--- src/rtl/seq_stream_ctrl.sv ---
// rtl/seq_stream_ctrl.sv - stimulus sequencer and y-code counter for a serial Moore FSM
//
// Purpose: buffers {clr, word} entries in a small FIFO, optionally pulses the
// FSM reset, shifts each word MSB-first onto fsm_x, then counts the non-zero
// fsm_y codes seen for that word and reports them with a one-cycle res_valid.
//
// Ports:
//   clk                 rising-edge clock shared with the FSM
//   rst                 asynchronous active-low reset
//   in_valid/in_ready   word handshake; in_data is sent MSB first
//   in_clr              pulse fsm_rst before this word
//   fsm_x, fsm_rst      registered drive to the FSM
//   fsm_y               FSM Moore output
//   busy                a word is in flight
//   res_valid           one-cycle pulse, cnt1/cnt2/cnt3 updated
//   cnt1, cnt2, cnt3    per-word counts of y = 01 / 10 / 11

module seq_stream_ctrl #(
    parameter int WORD_W = 32,
    parameter int DEPTH  = 4,
    parameter int CW     = $clog2(WORD_W + 1)
) (
    input  logic              clk,
    input  logic              rst,
    input  logic              in_valid,
    input  logic [WORD_W-1:0] in_data,
    input  logic              in_clr,
    output logic              in_ready,
    output logic              fsm_x,
    output logic              fsm_rst,
    input  logic [1:0]        fsm_y,
    output logic              busy,
    output logic              res_valid,
    output logic [CW-1:0]     cnt1,
    output logic [CW-1:0]     cnt2,
    output logic [CW-1:0]     cnt3
);

    localparam int AW   = (DEPTH > 1) ? $clog2(DEPTH) : 1;
    localparam int CNTW = $clog2(DEPTH + 1);
    localparam int IW   = $clog2(WORD_W);

    localparam logic [IW-1:0]   IDX_TOP  = IW'(WORD_W - 1);
    localparam logic [CNTW-1:0] FIFO_MAX = CNTW'(DEPTH);
    localparam logic [CW-1:0]   CNT_MAX  = CW'(WORD_W);

    typedef enum logic [1:0] {
        S_IDLE,
        S_CLR,
        S_SHIFT,
        S_DRAIN
    } state_t;

    // ---------------- FIFO ----------------
    logic [WORD_W:0]   r_mem [DEPTH];
    logic [AW-1:0]     r_wr;
    logic [AW-1:0]     r_rd;
    logic [CNTW-1:0]   r_count;

    state_t            r_state;

    logic              w_push;
    logic              w_pop;
    logic [WORD_W:0]   w_head;
    logic              w_head_clr;
    logic [WORD_W-1:0] w_head_data;

    assign in_ready    = (r_count != FIFO_MAX) && rst;
    assign w_push      = in_valid && in_ready;
    assign w_pop       = (r_state == S_IDLE) && (r_count != '0);
    assign w_head      = r_mem[r_rd];
    assign w_head_clr  = w_head[WORD_W];
    assign w_head_data = w_head[WORD_W-1:0];

    always_ff @(posedge clk) begin
        if (w_push) begin
            r_mem[r_wr] <= {in_clr, in_data};
        end
    end

    always_ff @(posedge clk or negedge rst) begin
        if (!rst) begin
            r_wr    <= '0;
            r_rd    <= '0;
            r_count <= '0;
        end else begin
            if (w_push) begin
                r_wr <= r_wr + AW'(1);
            end
            if (w_pop) begin
                r_rd <= r_rd + AW'(1);
            end
            r_count <= r_count + CNTW'(w_push) - CNTW'(w_pop);
        end
    end

    // ---------------- Sequencer ----------------
    logic              r_first;
    logic              r_fsm_x;
    logic              r_fsm_rst;
    logic [WORD_W-1:0] r_shift;
    logic [IW-1:0]     r_idx;
    logic [CW-1:0]     r_acc1;
    logic [CW-1:0]     r_acc2;
    logic [CW-1:0]     r_acc3;
    logic [CW-1:0]     r_cnt1;
    logic [CW-1:0]     r_cnt2;
    logic [CW-1:0]     r_cnt3;
    logic              r_res_valid;

    logic [CW-1:0]     w_acc1_nxt;
    logic [CW-1:0]     w_acc2_nxt;
    logic [CW-1:0]     w_acc3_nxt;

    // Accumulator values after counting the current fsm_y sample (saturating).
    always_comb begin
        w_acc1_nxt = r_acc1;
        w_acc2_nxt = r_acc2;
        w_acc3_nxt = r_acc3;
        if (fsm_y == 2'b01 && r_acc1 != CNT_MAX) w_acc1_nxt = r_acc1 + CW'(1);
        if (fsm_y == 2'b10 && r_acc2 != CNT_MAX) w_acc2_nxt = r_acc2 + CW'(1);
        if (fsm_y == 2'b11 && r_acc3 != CNT_MAX) w_acc3_nxt = r_acc3 + CW'(1);
    end

    always_ff @(posedge clk or negedge rst) begin
        if (!rst) begin
            r_state     <= S_IDLE;
            r_first     <= 1'b1;
            r_fsm_x     <= 1'b0;
            r_fsm_rst   <= 1'b1;
            r_shift     <= '0;
            r_idx       <= '0;
            r_acc1      <= '0;
            r_acc2      <= '0;
            r_acc3      <= '0;
            r_cnt1      <= '0;
            r_cnt2      <= '0;
            r_cnt3      <= '0;
            r_res_valid <= 1'b0;
        end else begin
            r_res_valid <= 1'b0;
            case (r_state)
                S_IDLE: begin
                    r_fsm_x   <= 1'b0;
                    r_fsm_rst <= 1'b0;
                    if (w_pop) begin
                        if (w_head_clr || r_first) begin
                            r_state   <= S_CLR;
                            r_fsm_rst <= 1'b1;
                            r_shift   <= w_head_data;
                        end else begin
                            // fsm_x carries the current bit; r_shift holds the rest.
                            r_state <= S_SHIFT;
                            r_fsm_x <= w_head_data[WORD_W-1];
                            r_shift <= {w_head_data[WORD_W-2:0], 1'b0};
                            r_idx   <= IDX_TOP;
                            r_acc1  <= '0;
                            r_acc2  <= '0;
                            r_acc3  <= '0;
                        end
                    end
                end
                S_CLR: begin
                    r_first   <= 1'b0;
                    r_fsm_rst <= 1'b0;
                    r_state   <= S_SHIFT;
                    r_fsm_x   <= r_shift[WORD_W-1];
                    r_shift   <= {r_shift[WORD_W-2:0], 1'b0};
                    r_idx     <= IDX_TOP;
                    r_acc1    <= '0;
                    r_acc2    <= '0;
                    r_acc3    <= '0;
                end
                S_SHIFT: begin
                    // The Moore response to the MSB only shows up one cycle
                    // later, so the first SHIFT cycle takes no sample.
                    if (r_idx != IDX_TOP) begin
                        r_acc1 <= w_acc1_nxt;
                        r_acc2 <= w_acc2_nxt;
                        r_acc3 <= w_acc3_nxt;
                    end
                    if (r_idx == '0) begin
                        r_state <= S_DRAIN;
                        r_fsm_x <= 1'b0;
                    end else begin
                        r_fsm_x <= r_shift[WORD_W-1];
                        r_shift <= {r_shift[WORD_W-2:0], 1'b0};
                        r_idx   <= r_idx - IW'(1);
                    end
                end
                S_DRAIN: begin
                    // Gap bit: its sample is the response to bit 0.
                    r_acc1      <= w_acc1_nxt;
                    r_acc2      <= w_acc2_nxt;
                    r_acc3      <= w_acc3_nxt;
                    r_cnt1      <= w_acc1_nxt;
                    r_cnt2      <= w_acc2_nxt;
                    r_cnt3      <= w_acc3_nxt;
                    r_res_valid <= 1'b1;
                    r_fsm_x     <= 1'b0;
                    r_state     <= S_IDLE;
                end
                default: begin
                    r_state <= S_IDLE;
                end
            endcase
        end
    end

    assign fsm_x     = r_fsm_x;
    assign fsm_rst   = r_fsm_rst;
    assign busy      = (r_state != S_IDLE);
    assign res_valid = r_res_valid;
    assign cnt1      = r_cnt1;
    assign cnt2      = r_cnt2;
    assign cnt3      = r_cnt3;

endmodule

--- config.mk ---
export PLATFORM = asap7
export DESIGN_NAME = seq_stream_ctrl
export DESIGN_NICKNAME = d
export VERILOG_FILES = /design/src/rtl/seq_stream_ctrl.sv
export SDC_FILE = /design/constraint.sdc
export NUM_CORES = 1
export LEC_CHECK = 0
export ABC_AREA = 1
export BUFFER_PORTS_ARGS = -buffer_cell BUFx4_ASAP7_75t_R
export CAP_MARGIN = 30
export CORE_MARGIN = 1
export CORE_UTILIZATION = 65
export CORNER = WC
export CTS_CLUSTER_SIZE = 14
export DETAILED_ROUTE_END_ITERATION = 8
export GPL_ROUTABILITY_DRIVEN = 0
export GPL_TIMING_DRIVEN = 0
export PLACE_DENSITY = 0.91
export SLEW_MARGIN = 20
export SYNTH_ARGS = -nofsm -noshare
export SYNTH_HDL_FRONTEND = slang
export SYNTH_SLANG_ARGS = --single-unit
--- constraint.sdc ---
# times in ps, capacitances in fF
create_clock -name clk -period 899 [get_ports clk]
set_input_delay 179.8 -clock clk [delete_from_list [all_inputs] [get_ports clk]]
set_output_delay 179.8 -clock clk [all_outputs]
set_load 1 [all_outputs]
---- Word level (Yosys, flattened, before mapping) ----
Memory sizes are Yosys's and may differ from the RTL's.
Index checks and enable logic that the tools add are counted.
storage, ports and cells
  input bits .............................. 38
  memories ................................ 1
  bits in latches ......................... 0
  RAM bits ................................ 132
  memory bits (read-only) ................. 0
  register bits ........................... 86
  word-level logic and storage cells ...... 91
memories
  name   words  width  read ports  clocked after memory_dff  write ports  RTL line  text
  r_mem  4      33     1           0                         1            55        logic [WORD_W:0] r_mem [DEPTH];
operators by class
  $lt $le $gt $ge ......................... 0
  bitwise logic cells ..................... 0
  mux-type cells .......................... 33
  shifts and indexed selects .............. 0
  divide/modulo/power cells ............... 0
  multiply operators ...................... 0
  add/subtract/negate cells ............... 8
  eq/ne operators ......................... 16
  reductions and logical operators ........ 17
operators with widths
  kind                                                                number
  32-bit 2-to-1 mux                                                   3
  32-bit case mux with 3 select lines                                 1
  6-bit case mux with 4 select lines                                  3
  6-bit 2-to-1 mux                                                    8
  6-bit by 1-bit adder with 6-bit output, second input constant       3
  6-bit != test, second input constant                                3
  5-bit 2-to-1 mux                                                    3
  5-bit case mux with 3 select lines                                  1
  2-bit != test, second input constant                                5
  2-bit == test, second input constant                                4
  1-bit 2-to-1 mux                                                    8
  2-bit case mux with 4 select lines                                  1
  1-bit logical AND                                                   6
  2-bit 2-to-1 mux                                                    3
  3-bit AND reduction                                                 2
  3-bit nonzero test                                                  2
  5-bit logical NOT                                                   1
  5-bit != test, second input constant                                1
  5-bit by 1-bit subtractor with 5-bit output, second input constant  1
  2-bit by 1-bit adder with 2-bit output, second input constant       2
  2-bit by 1-bit == test with 1-bit output, second input constant     2
  1-bit case mux with 4 select lines                                  1
  4-bit AND reduction                                                 1
  2-bit nonzero test                                                  2
  other kinds (7)                                                     7

---- Depth between registers and ports, before layout ----
Gate-level depths: netlist of the first run.
  depth after elaboration ................. 5
  mapped depth ............................ 10
  gate-level depth less buffers ........... 8

---- Least setup slack after synthesis of the first run ----
OpenSTA, ideal clock, no wires.
  path type ............................... input to register
  from .................................... input rst
  to ...................................... register r_count[2]
  library setup time ...................... 34.7 ps
  slack ................................... 393.4 ps
  data arrival time ....................... 470.9 ps
  path buffers ............................ 1
  cell stages on the path ................. 8
  path through ............................ OA21x2 -> BUFx3 -> NAND2x2 -> XOR2x2 -> NOR2x1 -> FAx1 -> XOR2x2 -> XOR2x2
between the ends
  word-level cells in the longest chain between the ends .. 4
ends and longest elaborated chain
  item                                         RTL line  text
  from (decl)                                  24        input logic rst,
  1-bit logical AND                            68        assign in_ready = (r_count != FIFO_MAX) && rst;
  net in_ready                                 28        output logic in_ready,
  1-bit logical AND                            69        assign w_push = in_valid && in_ready;
  3-bit by 1-bit adder with 3-bit output       93        r_count <= r_count + CNTW'(w_push) - CNTW'(w_pop);
  3-bit by 1-bit subtractor with 3-bit output  93
  to (signal assigned)                         93
  to (decl)                                    58        logic [CNTW-1:0] r_count;
The timed path passes the listed nets, and every way through them passes these cells.
A chain may end at the register's enable or synchronous reset.

---- Worst setup path after layout of the first run ----
  from .................................... register r_state[1]
  to ...................................... output busy
between the ends
  word-level cells in the longest chain between the ends .. 1
ends and longest elaborated chain
  item                    RTL line  text
  from (decl)             60        state_t r_state;
  from (signal assigned)  127       r_state <= S_IDLE;
  from (signal assigned)  148       r_state <= S_CLR;
  from (signal assigned)  153       r_state <= S_SHIFT;
  2-bit nonzero test      212       assign busy = (r_state != S_IDLE);
  to (decl)               32        output logic busy,
No other way between the ends.

==> run metrics, run 1 <==
Nets approximately 1400; CTS sink cnt 218; Hold WS 38.76 ps; Clk pwr share approximately an eighth; fin crit share 64.34%; power per cell area 7521 mW/mm2; Layout area overhead 12.45%; FILL cells 1224; clk root buf BUFx4; crit path from r_state[1]$_DFFE_PN0P_; share of layout cells above drive strength 1 24.05%; CP endpoint busy; DRT iter0 DRCs 150; Mapped Area 164.4 um2; Crit. End Element output pin; final setup TNS 0 ps; Longest Clk Path Bufs 3; DR top layer M5; min-delay worst type in2async; Crit Path Category reg2out; warnings from Yosys 1; detailed-route via count 10850; routed length per instance 2.055 um; CTS clk-pin slew, worst paths roughly 23 ps; CTS tree built; Detailed Route WL between 3000 and 4000 um; Unique masters post-synth 33; worst r2r dst r_count[2]$_DFF_PN0_; status complete, no violations; pin count of the biggest net entering global routing 88; Sw Pwr approximately 570 uW; Total Routing Usage GR 11.57%; CP max stage cell DFFASRHQNx1; vias in the first global route slightly above 10000; syn avg cell area 0.1409 um2; f_max about 1700 MHz; Diodes inserted 0; CP peak stage delay around 87 ps; post-route ant nets 0; Final Hold Fails 0; Synth Register Bits 218; hold_buf cts 0; R2R depth 9; Net Sw Frac 41.08%; RR Startpoint r_state[1]$_DFFE_PN0P_; Main synth FF type DFFHQNx1; Buffers on Ports 60; final setup violating endpoints 0; FFs w/ async S/R, synth 39.45%; starting density of the core roughly two thirds; P_leak around 1900 nW; CP Data Arrival Time about 400 ps; final setup skew 14.77 ps; DP HPWL between 2000 and 2500 um; compound-gate portion of the synthesized area between 20 and 30%; die area approximately 320 um2; area of the core 248.6 um2; number of buffers created by CTS 27; DRC viols 0; die width 17.90 um; Clock Latency Late Sink 147 ps; M3 wire length 1555 um; # rows 58; Core Util, Final 74.35%; xor-xnor portion of the synthesized cell area under 10%; global-route wire length before repair 4963 um; GRT overflow 0; Die Y 17.90 um; wire length on M2 1112 um; CP Cell Sequence BUFx3, AND2x2, INVx1, BUFx4; Adder-Cell Fraction of Synth Area less than 1%; I/O pins 61; r2r setup slk 385 ps; critical path required time 719 ps; main combinational cell family by area after synthesis compound AO/OA/AOI/OAI gates; critical path startpoint category flip-flop; Int Pwr 817.2 uW; Slew @ Worst Pin 142.1 ps; Simple-Gate Fraction of Synth Area a little over a fifth; Mapped Cells 1167; Final Max Slew Viols 0; drt first pass iters 3; RSZ-0062 raised after global routing no; Post-CTS Setup Repair Bufs 0; Detail Route M4 WL around 320 um; worst ir drop on vdd 3.826 mV; H-tree depth 1; slew margin rel. 55.60%; Final min period between 500 and 600 ps; combinational share of power 51.6%; Max-Cap Viols 0; register area share after synthesis 43.25%; post_cts resized 0; Via-to-Cell Ratio approximately 7.3; crit-path max FO 6; Seq pwr share 35.6%
-- state kept, by name, summed over array words and instances, names as in the netlist --
register and count:
r_acc3 6, r_count 3, r_rd 2, r_mem 132, r_idx 5, r_first 1, r_state 2, cnt3 6
r_shift 32, r_acc1 6, r_wr 2, fsm_x 1, r_acc2 6, fsm_rst 1, res_valid 1, cnt2 6
cnt1 6
-- worst max-delay path: cells and delay by family, from the launching register on --
family	cells	cell delay, ps
DFF	1	87
and+or+nand+nor	1	45
buffers and inverters	3	122
-- per-layer routing --
| layer | GRT usage, % | vias up |
|---|---|---|
| M1 | - | 4141 |
| M2 | 28.04 | 5992 |
| M3 | 24.51 | 648 |
| M4 | 2.033 | 72 |
| M5 | 1.686 | 0 |
| M6 | 0 | 0 |
| M7 | 0 | - |
-- cell families after synthesis --
logic type                 after synthesis
AOI/OAI and AO/OA                      405
and+or+nand+nor                        382
DFF                                    218
buffers and inverters                  138
xor gates and xnor gates                22
adders and majority gates                1
other                                    1
-- cells in the mapped netlist (3+ instances only) --
master / number / area share [%]
BUFx2: 51 / 2.3
BUFx6f: 5 / 0.44
AND3x1: 39 / 2.1
AND2x2: 6 / 0.32
XOR2x2: 19 / 1.9
NOR2x1: 103 / 5.5
AO21x1: 32 / 1.7
AOI21x1: 80 / 5.7
DFFASRHQNx1: 86 / 20
INVx1: 53 / 1.4
AND4x1: 3 / 0.19
NAND2x2: 3 / 0.27
BUFx3: 23 / 1.2
DFFHQNx1: 132 / 23
NAND2x1: 216 / 11
OAI22x1: 32 / 2.8
NAND3x1: 4 / 0.39
BUFx4f: 3 / 0.21
OAI21x1: 158 / 11
OA21x2: 101 / 6.3
XNOR2x2: 3 / 0.29
-- through the flow --
stage          setup slack [ps]  instances  power (mW)  cell area [um2]
5_1_grt                   301.3       1480       1.441            184.9
4_1_cts                   277.8       1478       1.390            184.2
6_report                  320.6       1480       1.390            184.9
3_5_place_dp              211.1       1428       1.214            177.6
2_1_floorplan             393.4       1252       1.106            168.1
3_3_place_gp              181.9       1428       1.201            177.6
-- power groups by stage --
stage                     logic, mW  clock network (mW)  registers [mW]
after floorplan               0.615                   0           0.491
after global placement        0.702                   0           0.499
after detailed placement      0.714                   0           0.500
after CTS                     0.716               0.180           0.494
after global routing          0.753               0.187           0.501
final                         0.717               0.179           0.495
-- cell usage in the layout, fill, tap and decap left out, types with 2 or more instances in the layout --
| master | Yosys | routed |
|---|---|---|
| AND2x2 | 6 | 6 |
| AND3x1 | 39 | 39 |
| AND4x1 | 3 | 3 |
| AO21x1 | 32 | 32 |
| AOI21x1 | 80 | 80 |
| BUFx16f | 0 | 2 |
| BUFx2 | 51 | 58 |
| BUFx3 | 23 | 23 |
| BUFx4 | 0 | 62 |
| BUFx4f | 3 | 13 |
| BUFx6f | 5 | 5 |
| BUFx8 | 0 | 24 |
| DFFASRHQNx1 | 86 | 86 |
| DFFHQNx1 | 132 | 132 |
| INVx1 | 53 | 57 |
| INVx2 | 2 | 2 |
| INVx6 | 0 | 2 |
| NAND2x1 | 216 | 216 |
| NAND2x2 | 3 | 3 |
| NAND3x1 | 4 | 4 |
| NOR2x1 | 103 | 103 |
| NOR3x1 | 2 | 2 |
| OA21x2 | 101 | 101 |
| OAI21x1 | 158 | 158 |
| OAI22x1 | 32 | 32 |
| OR3x1 | 2 | 2 |
| TIEHIx1 | 1 | 86 |
| XNOR2x2 | 3 | 3 |
| XOR2x2 | 19 | 19 |
-- layout make-up --
type                    instances  area [um2]  share of cell area, %
multi-input cells             810       83.92                  45.40
flip-flops and latches        218       71.09                  38.46
plain buffers                  82       6.809                  3.683
repair buffers                 62       6.780                  3.667
clock buffers                  44       6.182                  3.344
tie cells                      86       3.762                  2.035
well taps                     116       3.383                  1.830
inverters                      56       2.522                  1.364
clock inverters                 6      0.4082                 0.2208
-- worst min-delay path by stage --
| stage | depth (start not counted) | startpoint | endpoint |
|---|---|---|---|
| after floorplan | 1 | r_mem[0][32]$_DFFE_PP_ | r_mem[0][32]$_DFFE_PP_ |
| after global placement | 1 | r_mem[0][32]$_DFFE_PP_ | r_mem[0][32]$_DFFE_PP_ |
| after detailed placement | 1 | r_mem[0][32]$_DFFE_PP_ | r_mem[0][32]$_DFFE_PP_ |
| after CTS | 3 | in_data[23] | r_mem[0][23]$_DFFE_PP_ |
| after global routing | 1 | rst | cnt2[2]$_DFFE_PN0P_ |
| final | 1 | rst | cnt2[2]$_DFFE_PN0P_ |
No activity file was read; power rests on OpenSTA's default activity.
==> run 2: changes to the inputs <==
- CORE_UTILIZATION: 65 -> 62
- PLACE_DENSITY: 0.91 -> 0.87
- clock period: 899 -> 550 ps (I/O delays scaled with it)
==> run 2 against run 1 <==
Against the previous run: largest power group unchanged; worst hold slack worse by 29 ps; die area is 4.3% higher; count of clock-buffer cells in the layout is 5 higher; flip-flop and latch count stayed put; register-to-register slack worse by 350 ps; critical path type is now reg2reg; cell area is 0.87% higher; clock skew is 2.5 ps higher.
==> run metrics, run 2 (synthesized netlist as in run 1, its figures left out) <==
RSZ-0062 raised after global routing no; number of buffers created by CTS 27; DP HPWL between 2000 and 2500 um; P_leak 1938 nW; detailed-route via count approximately 11000; CTS sink cnt 218; Via-to-Cell Ratio between 7 and 8; Final Hold Fails 0; fin crit share between 90% and 100%; Post-CTS Setup Repair Bufs 0; power per cell area 12250 mW/mm2; max reg flops 132; Clock Latency Late Sink 150 ps; Crit Path Category reg2reg; pin count of the biggest net entering global routing 40; worst r2r dst r_count[2]$_DFF_PN0_; area of the core about 260 um2; share of layout cells above drive strength 1 25.11%; RR Startpoint r_state[1]$_DFFE_PN0P_; hold_buf cts 2; H-tree depth 1; Tot Pwr 2.285 mW; Nets 1396; CTS clk-pin slew, worst paths 25 ps; clk root buf BUFx4; post-route ant nets 0; Detailed Route WL 3012 um; CP Data Arrival Time about 630 ps; min-delay worst type in2reg; hold path depth 3; commonest cells after routing, fill and taps aside NAND2x1 (216), OAI21x1 (158), DFFHQNx1 (132); Longest Clk Path Bufs 3; Buffers on Ports 60; Hold WS 10.16 ps; critical path startpoint category flip-flop; final setup TNS 0 ps; Int Pwr 1.355 mW; global-route wire length before repair 4932 um; Sw Pwr approximately 930 uW; Die Y 18.28 um; most flop-heavy register r_mem; Clk pwr share 13.6%; post_cts resized 0; Diodes inserted 0; worst ir drop on vdd between 5 and 6 mV; GRT overflow 0; most common cell after layout, fill and taps aside NAND2x1; CP delay by family, top XOR/XNOR gates; CP Cell Sequence BUFx3, AND2x2, INVx1, NOR2x1, XOR2x2, NOR2x1, FAx1, XOR2x2, XOR2x2; slew margin rel. between 50% and 60%; final setup skew 17.31 ps; I/O pins 61; crit-path max FO 6; drt first pass iters 3; Hold EP r_mem[0][13]$_DFFE_PP_; r2r setup slk ~36 ps; combinational share of power 51.0%; Final Max Slew Viols 0; routed length per instance 2.011 um; # rows 60; Net Sw Frac 40.62%; status complete, no violations; Largest regs r_mem: 132 flops, r_shift: 32 flops; f_max 1947 MHz; vias in the first global route slightly above 10000; Final min period 513.6 ps; Crit. End Element flip-flop; critical path required time 661 ps; R2R depth 9; CTS tree built; starting density of the core about 62%; Seq pwr share approximately 35%; final setup violating endpoints 0; most used cell along the critical path XOR2x2; die area 334.3 um2; CP max stage cell DFFASRHQNx1; CP peak stage delay between 80 and 90 ps; Total Routing Usage GR 10.90%; Max-Cap Viols 0; die width 18.28 um; worst path bufs/invs 2; DRT iter0 DRCs 172; Slew @ Worst Pin around 140 ps; DRC viols 0; Layout area overhead 13.43%; min-delay src in_data[13]
## run 2: changes by cell type in the layout (fill, tap and decap cells not counted), sizes merged
cell,change
BUF,+19
INV,-5
## run 2: cell type report
cell class	instances	area, um2
multi-input combinational	810	83.92
fill	1379	76.85
sequential	218	71.09
timing repair buffer	76	7.800
clock buffer	49	6.940
buffer	82	6.809
tie	86	3.762
tap	120	3.499
inverter	56	2.522
clock inverter	1	0.1166
## run 2: through the flow
step / utilization (%) / area, um2 / std cells / setup WS [ps]
after global placement: 67.50 / 177.7 / 1432 / -110.9
after floorplan: - / 168.1 / 1252 / 70.98
after CTS: 70.48 / 185.6 / 1486 / 34.67
final: 70.81 / 186.5 / 1498 / 36.35
after detailed placement: 67.75 / 178.4 / 1434 / -76.19
after global routing: 70.81 / 186.5 / 1498 / 20.24
## run 2: worst max-delay path by stage
| stage | startpoint | cells after the start | slack [ps] | endpoint |
|---|---|---|---|---|
| 2_1_floorplan | r_state[1]$_DFFE_PN0P_ | 9 | 71 | r_count[2]$_DFF_PN0_ |
| 3_3_place_gp | rst | 9 | -111 | r_count[2]$_DFF_PN0_ |
| 3_5_place_dp | rst | 11 | -76 | r_count[2]$_DFF_PN0_ |
| 4_1_cts | r_state[1]$_DFFE_PN0P_ | 9 | 35 | r_count[2]$_DFF_PN0_ |
| 5_1_grt | r_count[1]$_DFF_PN0_ | 4 | 20 | in_ready |
| 6_report | r_state[1]$_DFFE_PN0P_ | 9 | 36 | r_count[2]$_DFF_PN0_ |
## run 2: tightest hold or removal path, cell delays in order
cell     delay, ps
BUFx4           38
NAND2x1         21
OAI21x1         13
## run 2: per-layer routing
metal	vias to the layer above	wire length [um]	track usage, %
M1	4169	-	-
M2	6053	1135	26.19
M3	543	1553	23.06
M4	70	252	1.925
M5	0	71	1.870
M6	0	0	0
M7	-	0	0
## run 2: power by group through the flow
| stage | clock network, mW | logic (mW) | registers [mW] |
|---|---|---|---|
| after floorplan | 0 | 1.00 | 0.802 |
| after global placement | 0 | 1.14 | 0.816 |
| after detailed placement | 0 | 1.16 | 0.818 |
| after CTS | 0.313 | 1.16 | 0.808 |
| after global routing | 0.326 | 1.23 | 0.819 |
| final | 0.311 | 1.16 | 0.809 |
